[src/rtl/cla_seq_pkg.sv]
// Shared types and constants for the nibble-serial carry-lookahead adder.
package cla_seq_pkg;

  localparam int SLICE_W = 4;

  typedef enum logic [1:0] {
    IDLE = 2'd0,
    RUN  = 2'd1,
    DONE = 2'd2
  } state_t;

  function automatic int slice_count(input int width);
    return width / SLICE_W;
  endfunction

endpackage

[src/rtl/cla_seq_adder_cla_4.sv]
// 4-bit carry-lookahead slice: all slice carries come from generate/propagate
// terms in one level of logic rather than rippling.
module CLA_4 (
  input  logic [3:0] X,
  input  logic [3:0] Y,
  input  logic       Cin,
  output logic [3:0] S,
  output logic       Cout
);

  logic [3:0] g;
  logic [3:0] p;
  logic [4:0] c;

  assign g = X & Y;
  assign p = X ^ Y;

  assign c[0] = Cin;
  assign c[1] = g[0] | (p[0] & Cin);
  assign c[2] = g[1] | (p[1] & g[0]) | (p[1] & p[0] & Cin);
  assign c[3] = g[2] | (p[2] & g[1]) | (p[2] & p[1] & g[0])
              | (p[2] & p[1] & p[0] & Cin);
  assign c[4] = g[3] | (p[3] & g[2]) | (p[3] & p[2] & g[1])
              | (p[3] & p[2] & p[1] & g[0]) | (p[3] & p[2] & p[1] & p[0] & Cin);

  assign S    = p ^ c[3:0];
  assign Cout = c[4];

endmodule

[src/rtl/cla_seq_adder.sv]
// Area-reduced WIDTH-bit adder: one shared CLA_4 slice, one nibble per clock,
// LSB first. Define CLA_SEQ_SUB_EN to enable the subtract (req_sub) path.
module cla_seq_adder
  import cla_seq_pkg::*;
#(
  parameter int WIDTH = 32
) (
  input  logic             clk,
  input  logic             rst_n,
  input  logic             req_valid,
  output logic             req_ready,
  input  logic [WIDTH-1:0] req_a,
  input  logic [WIDTH-1:0] req_b,
  input  logic             req_cin,
  input  logic             req_sub,
  output logic             res_valid,
  input  logic             res_ready,
  output logic [WIDTH-1:0] res_sum,
  output logic             res_cout,
  output logic             res_ovf,
  output logic             busy
);

  localparam int N     = slice_count(WIDTH);
  localparam int IDX_W = $clog2(N);
  localparam logic [IDX_W-1:0] IDX_LAST = IDX_W'(N - 1);

  state_t           state;
  logic [WIDTH-1:0] a_q;
  logic [WIDTH-1:0] b_q;
  logic [WIDTH-1:0] sum_q;
  logic             carry_q;
  logic [IDX_W-1:0] idx;

  logic [WIDTH-1:0]   b_eff;
  logic               cin_eff;
  logic [SLICE_W-1:0] slice_x;
  logic [SLICE_W-1:0] slice_y;
  logic [SLICE_W-1:0] slice_s;
  logic               slice_cout;

`ifdef CLA_SEQ_SUB_EN
  // Two's-complement subtract: A + ~B + 1.
  assign b_eff   = req_sub ? ~req_b : req_b;
  assign cin_eff = req_sub ? 1'b1 : req_cin;
`else
  logic unused_sub;
  assign unused_sub = req_sub;
  assign b_eff      = req_b;
  assign cin_eff    = req_cin;
`endif

  assign slice_x = a_q[SLICE_W*int'(idx) +: SLICE_W];
  assign slice_y = b_q[SLICE_W*int'(idx) +: SLICE_W];

  CLA_4 u_slice (
    .X    (slice_x),
    .Y    (slice_y),
    .Cin  (carry_q),
    .S    (slice_s),
    .Cout (slice_cout)
  );

  always_ff @(posedge clk) begin
    if (!rst_n) begin
      state   <= IDLE;
      a_q     <= '0;
      b_q     <= '0;
      sum_q   <= '0;
      carry_q <= 1'b0;
      idx     <= '0;
    end else begin
      case (state)
        IDLE: begin
          if (req_valid) begin
            a_q     <= req_a;
            b_q     <= b_eff;
            carry_q <= cin_eff;
            idx     <= '0;
            state   <= RUN;
          end
        end
        RUN: begin
          sum_q[SLICE_W*int'(idx) +: SLICE_W] <= slice_s;
          carry_q <= slice_cout;
          if (idx == IDX_LAST) begin
            state <= DONE;
          end else begin
            idx <= idx + 1'b1;
          end
        end
        DONE: begin
          if (res_ready) begin
            state <= IDLE;
          end
        end
        default: state <= IDLE;
      endcase
    end
  end

  assign req_ready = (state == IDLE);
  assign res_valid = (state == DONE);
  assign busy      = (state == RUN);
  assign res_sum   = sum_q;
  assign res_cout  = carry_q;
  // b_q already holds the effective B, so this is correct for subtract too.
  assign res_ovf   = (a_q[WIDTH-1] == b_q[WIDTH-1]) && (sum_q[WIDTH-1] != a_q[WIDTH-1]);

endmodule

[config.mk]
export PLATFORM = asap7
export DESIGN_NAME = cla_seq_adder
export DESIGN_NICKNAME = d
export VERILOG_FILES = /design/src/rtl/cla_seq_pkg.sv /design/src/rtl/cla_seq_adder_cla_4.sv /design/src/rtl/cla_seq_adder.sv
export SDC_FILE = /design/constraint.sdc
export NUM_CORES = 1
export LEC_CHECK = 0
export BUFFER_PORTS_ARGS = -buffer_cell BUFx2_ASAP7_75t_R
export CAP_MARGIN = 20
export CORE_ASPECT_RATIO = 0.8
export CORE_MARGIN = 1.2
export CORE_UTILIZATION = 45
export CORNER = BC
export DETAILED_ROUTE_END_ITERATION = 12
export PLACE_DENSITY = 0.64
export SLEW_MARGIN = 20
export SYNTH_ARGS = -nofsm -noshare
export SYNTH_HDL_FRONTEND = slang
export SYNTH_SLANG_ARGS = --single-unit
[constraint.sdc]
# times in ps, capacitances in fF
create_clock -name clk -period 440 [get_ports clk]
set_clock_uncertainty 10 [all_clocks]
set_input_delay 88 -clock clk [delete_from_list [all_inputs] [get_ports clk]]
set_output_delay 88 -clock clk [all_outputs]
set_load 10 [all_outputs]
-- Word-level counts from Yosys, hierarchy flattened
Cells that the tools add are included.
- add/sub/neg operators: 2
- equal/unequal tests: 9
- shifts and indexed selects: 4
- mux-type cells: 10
- bitwise gates (word level): 29
- reductions and logical operators: 7
- operators by type and width (cell ; number):
    $shiftx 32x6->4 ; 2
    $neg 5->33 ; 1
    $shift 4x33->32 const A ; 1
    $shiftx 4x33->32 ; 1
    $bwmux 32 ; 1
    $and 1x1->1 ; 16
    $or 1x1->1 ; 10
    $xor 4x4->4 ; 2
    $mux 2 ; 3
    $mux 3 ; 2
    $pmux 2 s3 ; 1
    $pmux 3 s2 ; 1
    $reduce_and 3->1 ; 2
    $and 4x4->4 ; 1
    $ne 2x1->1 const B ; 2
    $ne 2x2->1 const B ; 2
    $reduce_and 2->1 ; 2
    $add 3x1->3 const B ; 1
    $eq 3x3->1 const B ; 1
    $eq 2x1->1 const B ; 1
    $eq 2x2->1 const B ; 1
    $logic_not 2->1 ; 1
    $pmux 1 s2 ; 1
    $reduce_bool 2->1 ; 1
    4 further kinds ; 4
- flip-flop bits (word level): 102
- input port bits: 70
- output and inout bits: 37
- word-level logic and storage cells: 67

-- Longest topological paths before layout
Gate-level depths: netlist of run 1.
- word-level depth: 9
- gate-level depth with buffers: 12
- gate-level depth less buffers: 9

-- Hierarchy
A second synthesis of run 1 with hierarchy kept.
- cell total of the unflattened synthesis: 538
- area, all modules: 69.999 sq um
- by module, submodules not included (module ; times used ; cells an instance ; area an instance (sq um) ; seq. area each (sq um)):
    cla_seq_adder ; 1 ; 525 ; 68.351 ; 29.743
    CLA_4 ; 1 ; 13 ; 1.648 ; 0.000

-- Worst setup path after synthesis of run 1
Ideal clock, no wire load.
- kind: register to register
- start: register idx[1]
- end: register sum_q[13] (netlist: res_sum[13])
- library setup time: 15.4 ps
- arrival time: 277.8 ps
- data required time: 414.6 ps
- path slack: 136.8 ps
- stages on the path, launching flop included: 11
- path buffers: 3
- clock period less this slack: 303.2 ps
- cell sequence: DFFHQNx1 > BUFx6f > BUFx2 > BUFx2 > AND2x2 > AO21x1 > OAI22x1 > OA21x2 > INVx1 > FAx1 > OA211x2
- cells in the longest elaborated chain, start to end: 9
- elaborated cells on any way between the ends: 24
- those cells by class: add/sub: 1; shift: 4; mux: 1; bitwise: 18
- RTL lines (what ; line ; source):
    start, declared ; cla_seq_adder.sv:33 ; logic [IDX_W-1:0] idx;
    start signal, assigned ; cla_seq_adder.sv:89 ; idx <= idx + 1'b1;
    $shiftx 32x6->4 (on tied branches) ; cla_seq_adder.sv:53, cla_seq_adder.sv:54 ;
    $xor 4x4->4 or $and 4x4->4 (tied branches) ; cla_seq_adder_cla_4.sv:16, cla_seq_adder_cla_4.sv:15 ;
    $and 1x1->1 (on tied branches) ; cla_seq_adder_cla_4.sv:21, cla_seq_adder_cla_4.sv:22 ;
    $or 1x1->1, or another cell as far along ; cla_seq_adder_cla_4.sv:21 ; assign c[3] = g[2] | (p[2] & g[1]) | (p[2] & p[1] & g[0])
    $or 1x1->1 or $and 1x1->1 (tied branches) ; cla_seq_adder_cla_4.sv:21, cla_seq_adder_cla_4.sv:22 ;
    $or 1x1->1 ; cla_seq_adder_cla_4.sv:22 ; | (p[2] & p[1] & p[0] & Cin);
    $xor 4x4->4 ; cla_seq_adder_cla_4.sv:26 ; assign S = p ^ c[3:0];
    $shiftx 4x33->32 ; cla_seq_adder.sv:84 ; sum_q[SLICE_W*int'(idx) +: SLICE_W] <= slice_s;
    $bwmux 32 (*) ; cla_seq_adder.sv:84 ;
    end signal, assigned by index ; cla_seq_adder.sv:84 ;
    end, declared ; cla_seq_adder.sv:31 ; logic [WIDTH-1:0] sum_q;
Mark *: on every way between the ends. The rest lies on a longest branch, timed or not.
A chain may end at the register's enable or synchronous reset.

-- Worst setup path in the final report of run 1
- start: register idx[1]
- end: register sum_q[29] (netlist: res_sum[29])
The elaborated chain is that of the path after synthesis.

==> results of run 1 <==
placed cells by master (no fill, tap or decap), types with 2 or more instances in the layout:
cell type,synthesis,final
AND2x2,16,16
AOI22x1,2,2
OA211x2,102,102
FAx1,2,2
AND4x1,7,7
OA21x2,7,7
BUFx4,0,9
BUFx3,1,7
AO21x1,12,12
AO32x1,2,2
OA22x2,2,2
INVx1,66,66
OR2x2,20,20
NAND2x1,93,93
AOI21x1,9,9
OR3x1,33,32
DFFHQNx1,102,102
AND3x1,16,16
OAI22x1,3,3
BUFx2,45,105
OAI21x1,2,2
XNOR2x2,3,3
NOR2x1,9,9
AOI211x1,3,3
BUFx24,0,2
AND5x1,7,7
OR4x1,3,3
worst max-delay path by stage:
stage / depth (start not counted) / slack (ps) / endpoint
detailed placement: 9 / 69 / res_sum[1]$_SDFFE_PN0P_
CTS: 9 / 71 / res_sum[25]$_SDFFE_PN0P_
finish: 9 / 77 / res_sum[29]$_SDFFE_PN0P_
global placement: 9 / 73 / res_sum[29]$_SDFFE_PN0P_
global route: 9 / 55 / res_sum[29]$_SDFFE_PN0P_
floorplan: 10 / 137 / res_sum[13]$_SDFFE_PN0P_
cells by family after synthesis:
group | after synthesis
DFF | 102
and+or+nand+nor | 204
adders and majority gates | 2
AOI/OAI and AO/OA | 150
buffers and inverters | 115
xor gates and xnor gates | 3
stage by stage:
step                util, %  std cells
floorplan                 -        576
global placement       51.1        722
detailed placement     51.1        722
CTS                    52.8        738
global route           52.8        738
finish                 52.8        738
worst reg2reg max path, delay by kind of cell, from the launching register on:
kind / cells / stage delay [ps]
DFF: 1 / 42
AOI/OAI and AO/OA: 3 / 77
buffers and inverters: 2 / 58
and+or+nand+nor: 2 / 54
adders and majority gates: 2 / 114
layer usage:
layer / up-vias / part of all wire (%)
M1: 2129 / -
M2: 2885 / 44
M3: 322 / 42
M4: 58 / 10
M5: 0 / 3.7
M6: 0 / 0
M7: - / 0
where the power goes:
| part | internal, W | switching (W) |
|---|---|---|
| clock | 0.000136 | 0.000127 |
| sequential | 0.000375 | 0.0000161 |
| combinational | 0.0000792 | 0.0000979 |
| total | 0.000590 | 0.000241 |
registers in the layout (all words and copies together), names as in the netlist:
| signal | cells |
|---|---|
| state | 2 |
| res_sum | 32 |
| b_q | 32 |
| idx | 3 |
| res_cout | 1 |
| a_q | 32 |
cell type report:
cell class                 count  area share (%)
clock inverter                 3           0.615
clock buffer                  13            2.58
inverter                      66            3.48
multi-input combinational    359            44.5
sequential                   102            35.8
timing repair buffer         113            10.1
tap                           82            2.88
==> results.toml, run 1 <==
[run_status]
status = "finished, final reports clean"

[yosys]
synth_comb_area_leader = "simple AND/OR/NAND/NOR gates"
yosys_warnings = 1
synth_compound_area_share_pct = 24.3
synth-simple-area-share_pct = 24.8
synth_xor_xnor_area_share_pct = 0.655
synthesis.nets = 648
synth_area_um2 = 73.5
yosysSeqAreaShare_pct = 40.5
ys_seq_elements = 102
synth-async-reset-ratio_pct = 0
synth_area_leader_cell = "DFFHQNx1"
ys.flop_type = "DFFHQNx1"
avgSynthCellArea_um2 = 0.128
synthTopCellsByCount = "DFFHQNx1 (102), OA211x2 (102), NAND2x1 (93), INVx1 (66), BUFx2 (45)"
synthDominantCellAreaShare_pct = 40.5
postSynthCellCount = 576
synth.area.top_cells = "DFFHQNx1 (40%), OA211x2 (16%), NAND2x1 (11%), BUFx2 (4.5%), INVx1 (3.9%)"
ys_types = 33
synthAdderAreaFrac_pct = 0.556

[layout]
nets = 723
multi_input_area_um2 = 36.9
final_cell_area_um2 = 83.0
layout-drive-gt1-share_pct = 43.6
antenna_cells = 0
n_fill_cell = 876
area_growth_pct = 13.0
regArea_um2 = 29.7

[worst_setup_path]
worstRegToRegCells = 9
crit_arrival_ps = 395
path_cells = "BUFx3 > AND2x2 > AO21x1 > AOI211x1 > NAND2x1 > FAx1 > INVx1 > FAx1 > OA211x2"
critical_path.max_fanout = 41
cp_common_cell = "FAx1"
required_ps = 472
critPathSlowestCell = "FAx1"
critical_path_class = "flop to flop"
crit_family = "adder cells"
r2r_slack_ps = 77
cp-end-kind = "flop"
cpPeakStageDelay_ps = 96
critPathLaunchType = "flop"
path_buf_inv = 2
reg2reg_to = "res_sum[29]$_SDFFE_PN0P_"
r2r-start = "idx[1]$_SDFFE_PN0P_"
crit_start = "idx[1]$_SDFFE_PN0P_"

[clocking]
numCtsBuffers = 9
postCtsSetupBuffers = 0
cts_resized = 0
clk_latency_ps = 51
clk_pin_slew_ps = 23
htreeDepth = 3
cts.sinks = 102
cts_max_path_buffers = 2
cts-root-buf = "BUFx4"
cts_tree = "done"
postCtsHoldBufs = 0

[detailed_routing]
drcViolationCount = 0
wl_um = 1600
drt-initial-drc-count = 203
detail_route.wl_per_cell_um = 2.17
via_per_inst = 7.31
drt-m2-wl_um = 705
vias = 5394
m4_wirelength_um = 168
wl_m3_um = 670
dr.pass1.iters = 4
ant_nets = 0

[grt]
use_m4_pct = 3.46
grt_pass1_vias = 4955
grt.m2_usage_pct = 21.5
grt_util_m3_pct = 13.6
grt_pass1_wl_um = 2500
grt_busiest_layer = "M2"
overflow = 0
grt_max_degree = 69
grt_util_all_layers_pct = 8.30

[power]
power_density_nw_per_um2 = 10000
p_leak_nw = 53.4
ir_worst_vdd_v = 0.00364
total_power_w = 0.000831

[placement]
gp_congestion = 0.549
hpwl_um = 1140
placed_area_um2 = 80.4
pre_cts_slack_ps = 68.6
io_buffers = 105

[floorplanning]
initial_core_util_pct = 46.7
ios = 107
die_w_um = 16.7
rows = 41
core_um2 = 157
dieArea_um2 = 231
die_h_um = 13.8

[sta]
period_needed_ps = 363
drv_slew = 0
slew_headroom_pct = 53.8
hold_viol = 0
period_share_pct = 82.5
tightest_slew_ps = 148
final.setup.tns_ps = 0
setup_viol = 0
clock.fmax_ghz = 2.75
setup_ws_ps = 77.0
rsz0062_at_grt = "false"
whs_ps = 41.8

[flow_run]
cap_violations = 0

[hold_path]
hold_start = "b_q[28]$_SDFFE_PN0P_"
hold_path_class = "flop to flop"
hold-path-cell-count = 2
min_to = "b_q[28]$_SDFFE_PN0P_"
Note: power is estimated with default switching activity, not from simulation.
==> inputs of run 2 (changes only) <==
==> constraint.sdc (replaced) <==
# times in ps, capacitances in fF
create_clock -name clk -period 350 [get_ports clk]
set_clock_uncertainty 10 [all_clocks]
set_input_delay 70 -clock clk [delete_from_list [all_inputs] [get_ports clk]]
set_output_delay 70 -clock clk [all_outputs]
set_load 10 [all_outputs]
==> results.toml, run 2 (same netlist as run 1, synthesis figures left out) <==
[run_status]
status = "finished, final reports clean"

[detailed_routing]
drcViolationCount = 0
ant_nets = 0
detail_route.wl_per_cell_um = 2.14
drt-initial-drc-count = 133
vias = 5470
dr.pass1.iters = 4
wl_um = 1600
via_per_inst = 7.32

[worst_setup_path]
critPathSlowestCell = "FAx1"
cp-end-kind = "flop"
critical_path_class = "flop to flop"
r2r_slack_ps = 24
cpPeakStageDelay_ps = 110
required_ps = 382
r2r-start = "idx[1]$_SDFFE_PN0P_"
critPathLaunchType = "flop"
worstRegToRegCells = 7
path_cells = "BUFx6f > NAND2x1 > OA211x2 > OR3x1 > NAND2x1 > FAx1 > OA211x2"
crit_arrival_ps = 358
critical_path.max_fanout = 19
reg2reg_to = "res_sum[20]$_SDFFE_PN0P_"

[sta]
setup_viol = 0
period_share_pct = 93.3
whs_ps = 26.7
drv_slew = 0
tightest_slew_ps = 160
final.setup.tns_ps = 0
rsz0062_at_grt = "false"
clock.fmax_ghz = 3.06
period_needed_ps = 326
slew_headroom_pct = 50.0
hold_viol = 0

[grt]
grt_max_degree = 43
grt_pass1_wl_um = 2510
grt_pass1_vias = 4943
grt_util_all_layers_pct = 8.37
overflow = 0

[clocking]
cts_tree = "done"
postCtsHoldBufs = 0
htreeDepth = 3
cts.sinks = 102
clk_pin_slew_ps = 22
cts_max_path_buffers = 2
clk_latency_ps = 50
cts_resized = 0
cts-root-buf = "BUFx4"
numCtsBuffers = 9

[layout]
regArea_um2 = 29.7
layout_common_cells = "BUFx2 (106), OA211x2 (102), DFFHQNx1 (102), NAND2x1 (93), INVx1 (66)"
antenna_cells = 0
area_growth_pct = 13.4
n_fill_cell = 881
finalCoreUtilization_pct = 53.0
multi_input_area_um2 = 36.9
final_common_cell = "BUFx2"
nets = 733
final_cell_area_um2 = 83.3
layout-drive-gt1-share_pct = 44.4

[hold_path]
hold_path_class = "input port to flop"
hold-path-cell-count = 2
hold_start = "req_b[5]"
min_to = "b_q[5]$_SDFFE_PN0P_"

[floorplanning]
die_h_um = 13.8
rows = 41
ios = 107
die_w_um = 16.7
core_um2 = 157
initial_core_util_pct = 46.7
dieArea_um2 = 231

[placement]
io_buffers = 105
gp_congestion = 0.575
hpwl_um = 1180
placed_area_um2 = 81.4

[flow_run]
cap_violations = 0

[power]
p_leak_nw = 54.3
power_density_nw_per_um2 = 11900
ir_worst_vdd_v = 0.00385
[run 2: what timing repair did]
action                     4_1_cts  5_1_grt
setup buffers                    0        1
setup endpoints to repair        0        8
hold endpoints to repair         0        0
[run 2: area by class of cell]
class	count	area share, %
clock buffers	13	1.99
flip-flops and latches	102	35.7
clock inverters	2	0.175
well taps	82	2.87
repair buffers	123	11.5
multi-input cells	359	44.3
inverters	66	3.46
[run 2: report_power, final]
| group | switching, W | internal [W] |
|---|---|---|
| sequential | 0.0000215 | 0.000472 |
| combinational | 0.000123 | 0.000104 |
| clock | 0.000147 | 0.000120 |
[run 2: worst max-delay path, delay by kind of cell, from the launching register on]
kind | cells | cell delay (ps)
buffers and inverters | 1 | 24
and+or+nand+nor | 3 | 49
AOI/OAI and AO/OA | 2 | 67
adders and majority gates | 1 | 110
DFF | 1 | 52
[run 2: worst max-delay path by stage]
stage / end / depth (start not counted) / slack, ps / start
finish: res_sum[20]$_SDFFE_PN0P_ / 7 / 24 / idx[1]$_SDFFE_PN0P_
global route: res_sum[20]$_SDFFE_PN0P_ / 7 / 14 / idx[1]$_SDFFE_PN0P_
CTS: res_sum[29]$_SDFFE_PN0P_ / 9 / 8 / idx[1]$_SDFFE_PN0P_
detailed placement: res_sum[29]$_SDFFE_PN0P_ / 9 / 5 / idx[1]$_SDFFE_PN0P_
global placement: res_sum[1]$_SDFFE_PN0P_ / 9 / 8 / idx[1]$_SDFFE_PN0P_
floorplan: res_sum[13]$_SDFFE_PN0P_ / 10 / 47 / idx[1]$_SDFFE_PN0P_
[run 2: metrics by stage]
step	setup WS [ps]	total power, W	std cells
after global routing	14.0	0.00101	747
after floorplan	46.8	0.000695	576
after CTS	7.80	0.000989	746
final	23.5	0.000988	747
after global placement	7.94	0.000733	731
after detailed placement	5.18	0.000735	731
[run 2: routing by layer]
metal	up-vias	wire length, µm	track usage [%]
M7	-	0	0
M1	2148	-	-
M5	0	57	2.67
M6	0	0	0
M3	304	672	13.9
M4	57	155	3.38
M2	2961	710	21.4
==> inputs of run 3 (changes only) <==
--- a/config.mk
+++ b/config.mk
@@ -13,6 +13,7 @@
 export CORNER = BC
 export DETAILED_ROUTE_END_ITERATION = 12
 export PLACE_DENSITY = 0.64
+export SETUP_SLACK_MARGIN = 30.0
 export SLEW_MARGIN = 20
 export SYNTH_ARGS = -nofsm -noshare
 export SYNTH_HDL_FRONTEND = slang
==> results.toml, run 3 (same netlist as run 1, synthesis figures left out) <==
[detailed_routing]
dr.pass1.iters = 4
detail_route.wl_per_cell_um = 2.14
wl_um = 1600
ant_nets = 0
via_per_inst = 7.38
drcViolationCount = 0
drt-m2-wl_um = 709
vias = 5517
drt-initial-drc-count = 144
wl_m3_um = 680
m4_wirelength_um = 152

[sta]
final.setup.tns_ps = 0
period_needed_ps = 300
clock.fmax_ghz = 3.34
tightest_slew_ps = 115
hold_viol = 0
period_share_pct = 85.7
slew_headroom_pct = 64.1
setup_viol = 0
drv_slew = 0
rsz0062_at_grt = "false"

[clocking]
cts_resized = 0
cts-root-buf = "BUFx4"
cts_tree = "done"
numCtsBuffers = 9
postCtsHoldBufs = 0
postCtsSetupBuffers = 2
cts.sinks = 102
cts_max_path_buffers = 2
clk_pin_slew_ps = 22
clk_latency_ps = 51
htreeDepth = 3

[worst_setup_path]
critical_path.max_fanout = 19
cpPeakStageDelay_ps = 52
worstRegToRegCells = 9
r2r-start = "idx[1]$_SDFFE_PN0P_"
path_cells = "BUFx6f > NAND2x1 > OA211x2 > OR3x1 > AO22x2 > OA211x2 > AO221x2 > AND5x1 > OR3x1"
critical_path_class = "flop to flop"
r2r_slack_ps = 50
path_buf_inv = 1
cp-end-kind = "flop"
critPathLaunchType = "flop"
crit_arrival_ps = 340
crit_family = "compound AO/OA/AOI/OAI gates"
critPathSlowestCell = "DFFHQNx1"
required_ps = 390
reg2reg_to = "res_sum[27]$_SDFFE_PN0P_"

[grt]
grt.m2_usage_pct = 21.4
overflow = 0
grt_util_m3_pct = 14.1
grt_busiest_layer = "M2"
grt_max_degree = 43
grt_pass1_vias = 4964
grt_pass1_wl_um = 2520
use_m4_pct = 3.38
grt_util_all_layers_pct = 8.40

[flow_run]
cap_violations = 0

[hold_path]
hold_start = "req_b[5]"
hold-path-cell-count = 2
hold_path_class = "input port to flop"
min_to = "b_q[5]$_SDFFE_PN0P_"

[placement]
io_buffers = 105
placed_area_um2 = 81.4
hpwl_um = 1180
gp_congestion = 0.575
dp_cells = 731

[floorplanning]
die_h_um = 13.8
ios = 107
dieArea_um2 = 231
die_w_um = 16.7
initial_core_util_pct = 46.7
rows = 41
core_um2 = 157

[power]
power_density_nw_per_um2 = 11900
p_leak_nw = 54.4
ir_worst_vdd_v = 0.00386

[layout]
layout_common_cells = "BUFx2 (106), OA211x2 (102), DFFHQNx1 (102), NAND2x1 (93), INVx1 (66)"
final_cells = 748
nets = 734
layout-drive-gt1-share_pct = 44.4
regArea_um2 = 29.7
multi_input_area_um2 = 36.9
n_fill_cell = 884
antenna_cells = 0
final_common_cell = "BUFx2"
final_cell_area_um2 = 83.4
area_growth_pct = 13.6

[run_status]
status = "finished, final reports clean"
[run 3: changes by cell type in the layout (fill, tap and decap cells not counted), sizes merged]
cell  before  now
BUF      136  137
[run 3: layout make-up]
type	count	area share [%]
sequential	102	35.7
multi-input combinational	359	44.3
clock inverter	2	0.175
clock buffer	13	1.99
timing repair buffer	124	11.6
inverter	66	3.46
tap	82	2.87
[run 3: metrics by stage]
stage	utilization, %	hold WS [ps]	total power (W)	worst slack [ps]
CTS	53.1	26.0	0.000994	52.3
global placement	51.8	41.1	0.000733	7.94
floorplan	-	40.1	0.000695	46.8
detailed placement	51.8	41.2	0.000735	5.18
finish	53.1	27.0	0.000991	50.2
global route	53.1	22.3	0.00102	39.3
[run 3: worst max path at each step]
| stage | startpoint | depth (start not counted) | slack [ps] | endpoint |
|---|---|---|---|---|
| finish | idx[1]$_SDFFE_PN0P_ | 9 | 50 | res_sum[27]$_SDFFE_PN0P_ |
| global route | state[0]$_SDFFE_PN0P_ | 4 | 39 | busy |
| detailed placement | idx[1]$_SDFFE_PN0P_ | 9 | 5 | res_sum[29]$_SDFFE_PN0P_ |
| floorplan | idx[1]$_SDFFE_PN0P_ | 10 | 47 | res_sum[13]$_SDFFE_PN0P_ |
| global placement | idx[1]$_SDFFE_PN0P_ | 9 | 8 | res_sum[1]$_SDFFE_PN0P_ |
| CTS | state[0]$_SDFFE_PN0P_ | 4 | 52 | busy |
[run 3: per-layer routing]
layer  up-vias  share of wire, %
M1        2150                 -
M2        2974                44
M3         334                42
M4          59               9.5
M5           0               3.6
M6           0                 0
M7           -                 0
[run 3: where the power goes]
part | switching (W) | leakage (nW) | internal [W]
clock network | 0.000147 | 1.46 | 0.000120
registers | 0.0000215 | 16.5 | 0.000472
logic | 0.000124 | 36.4 | 0.000106
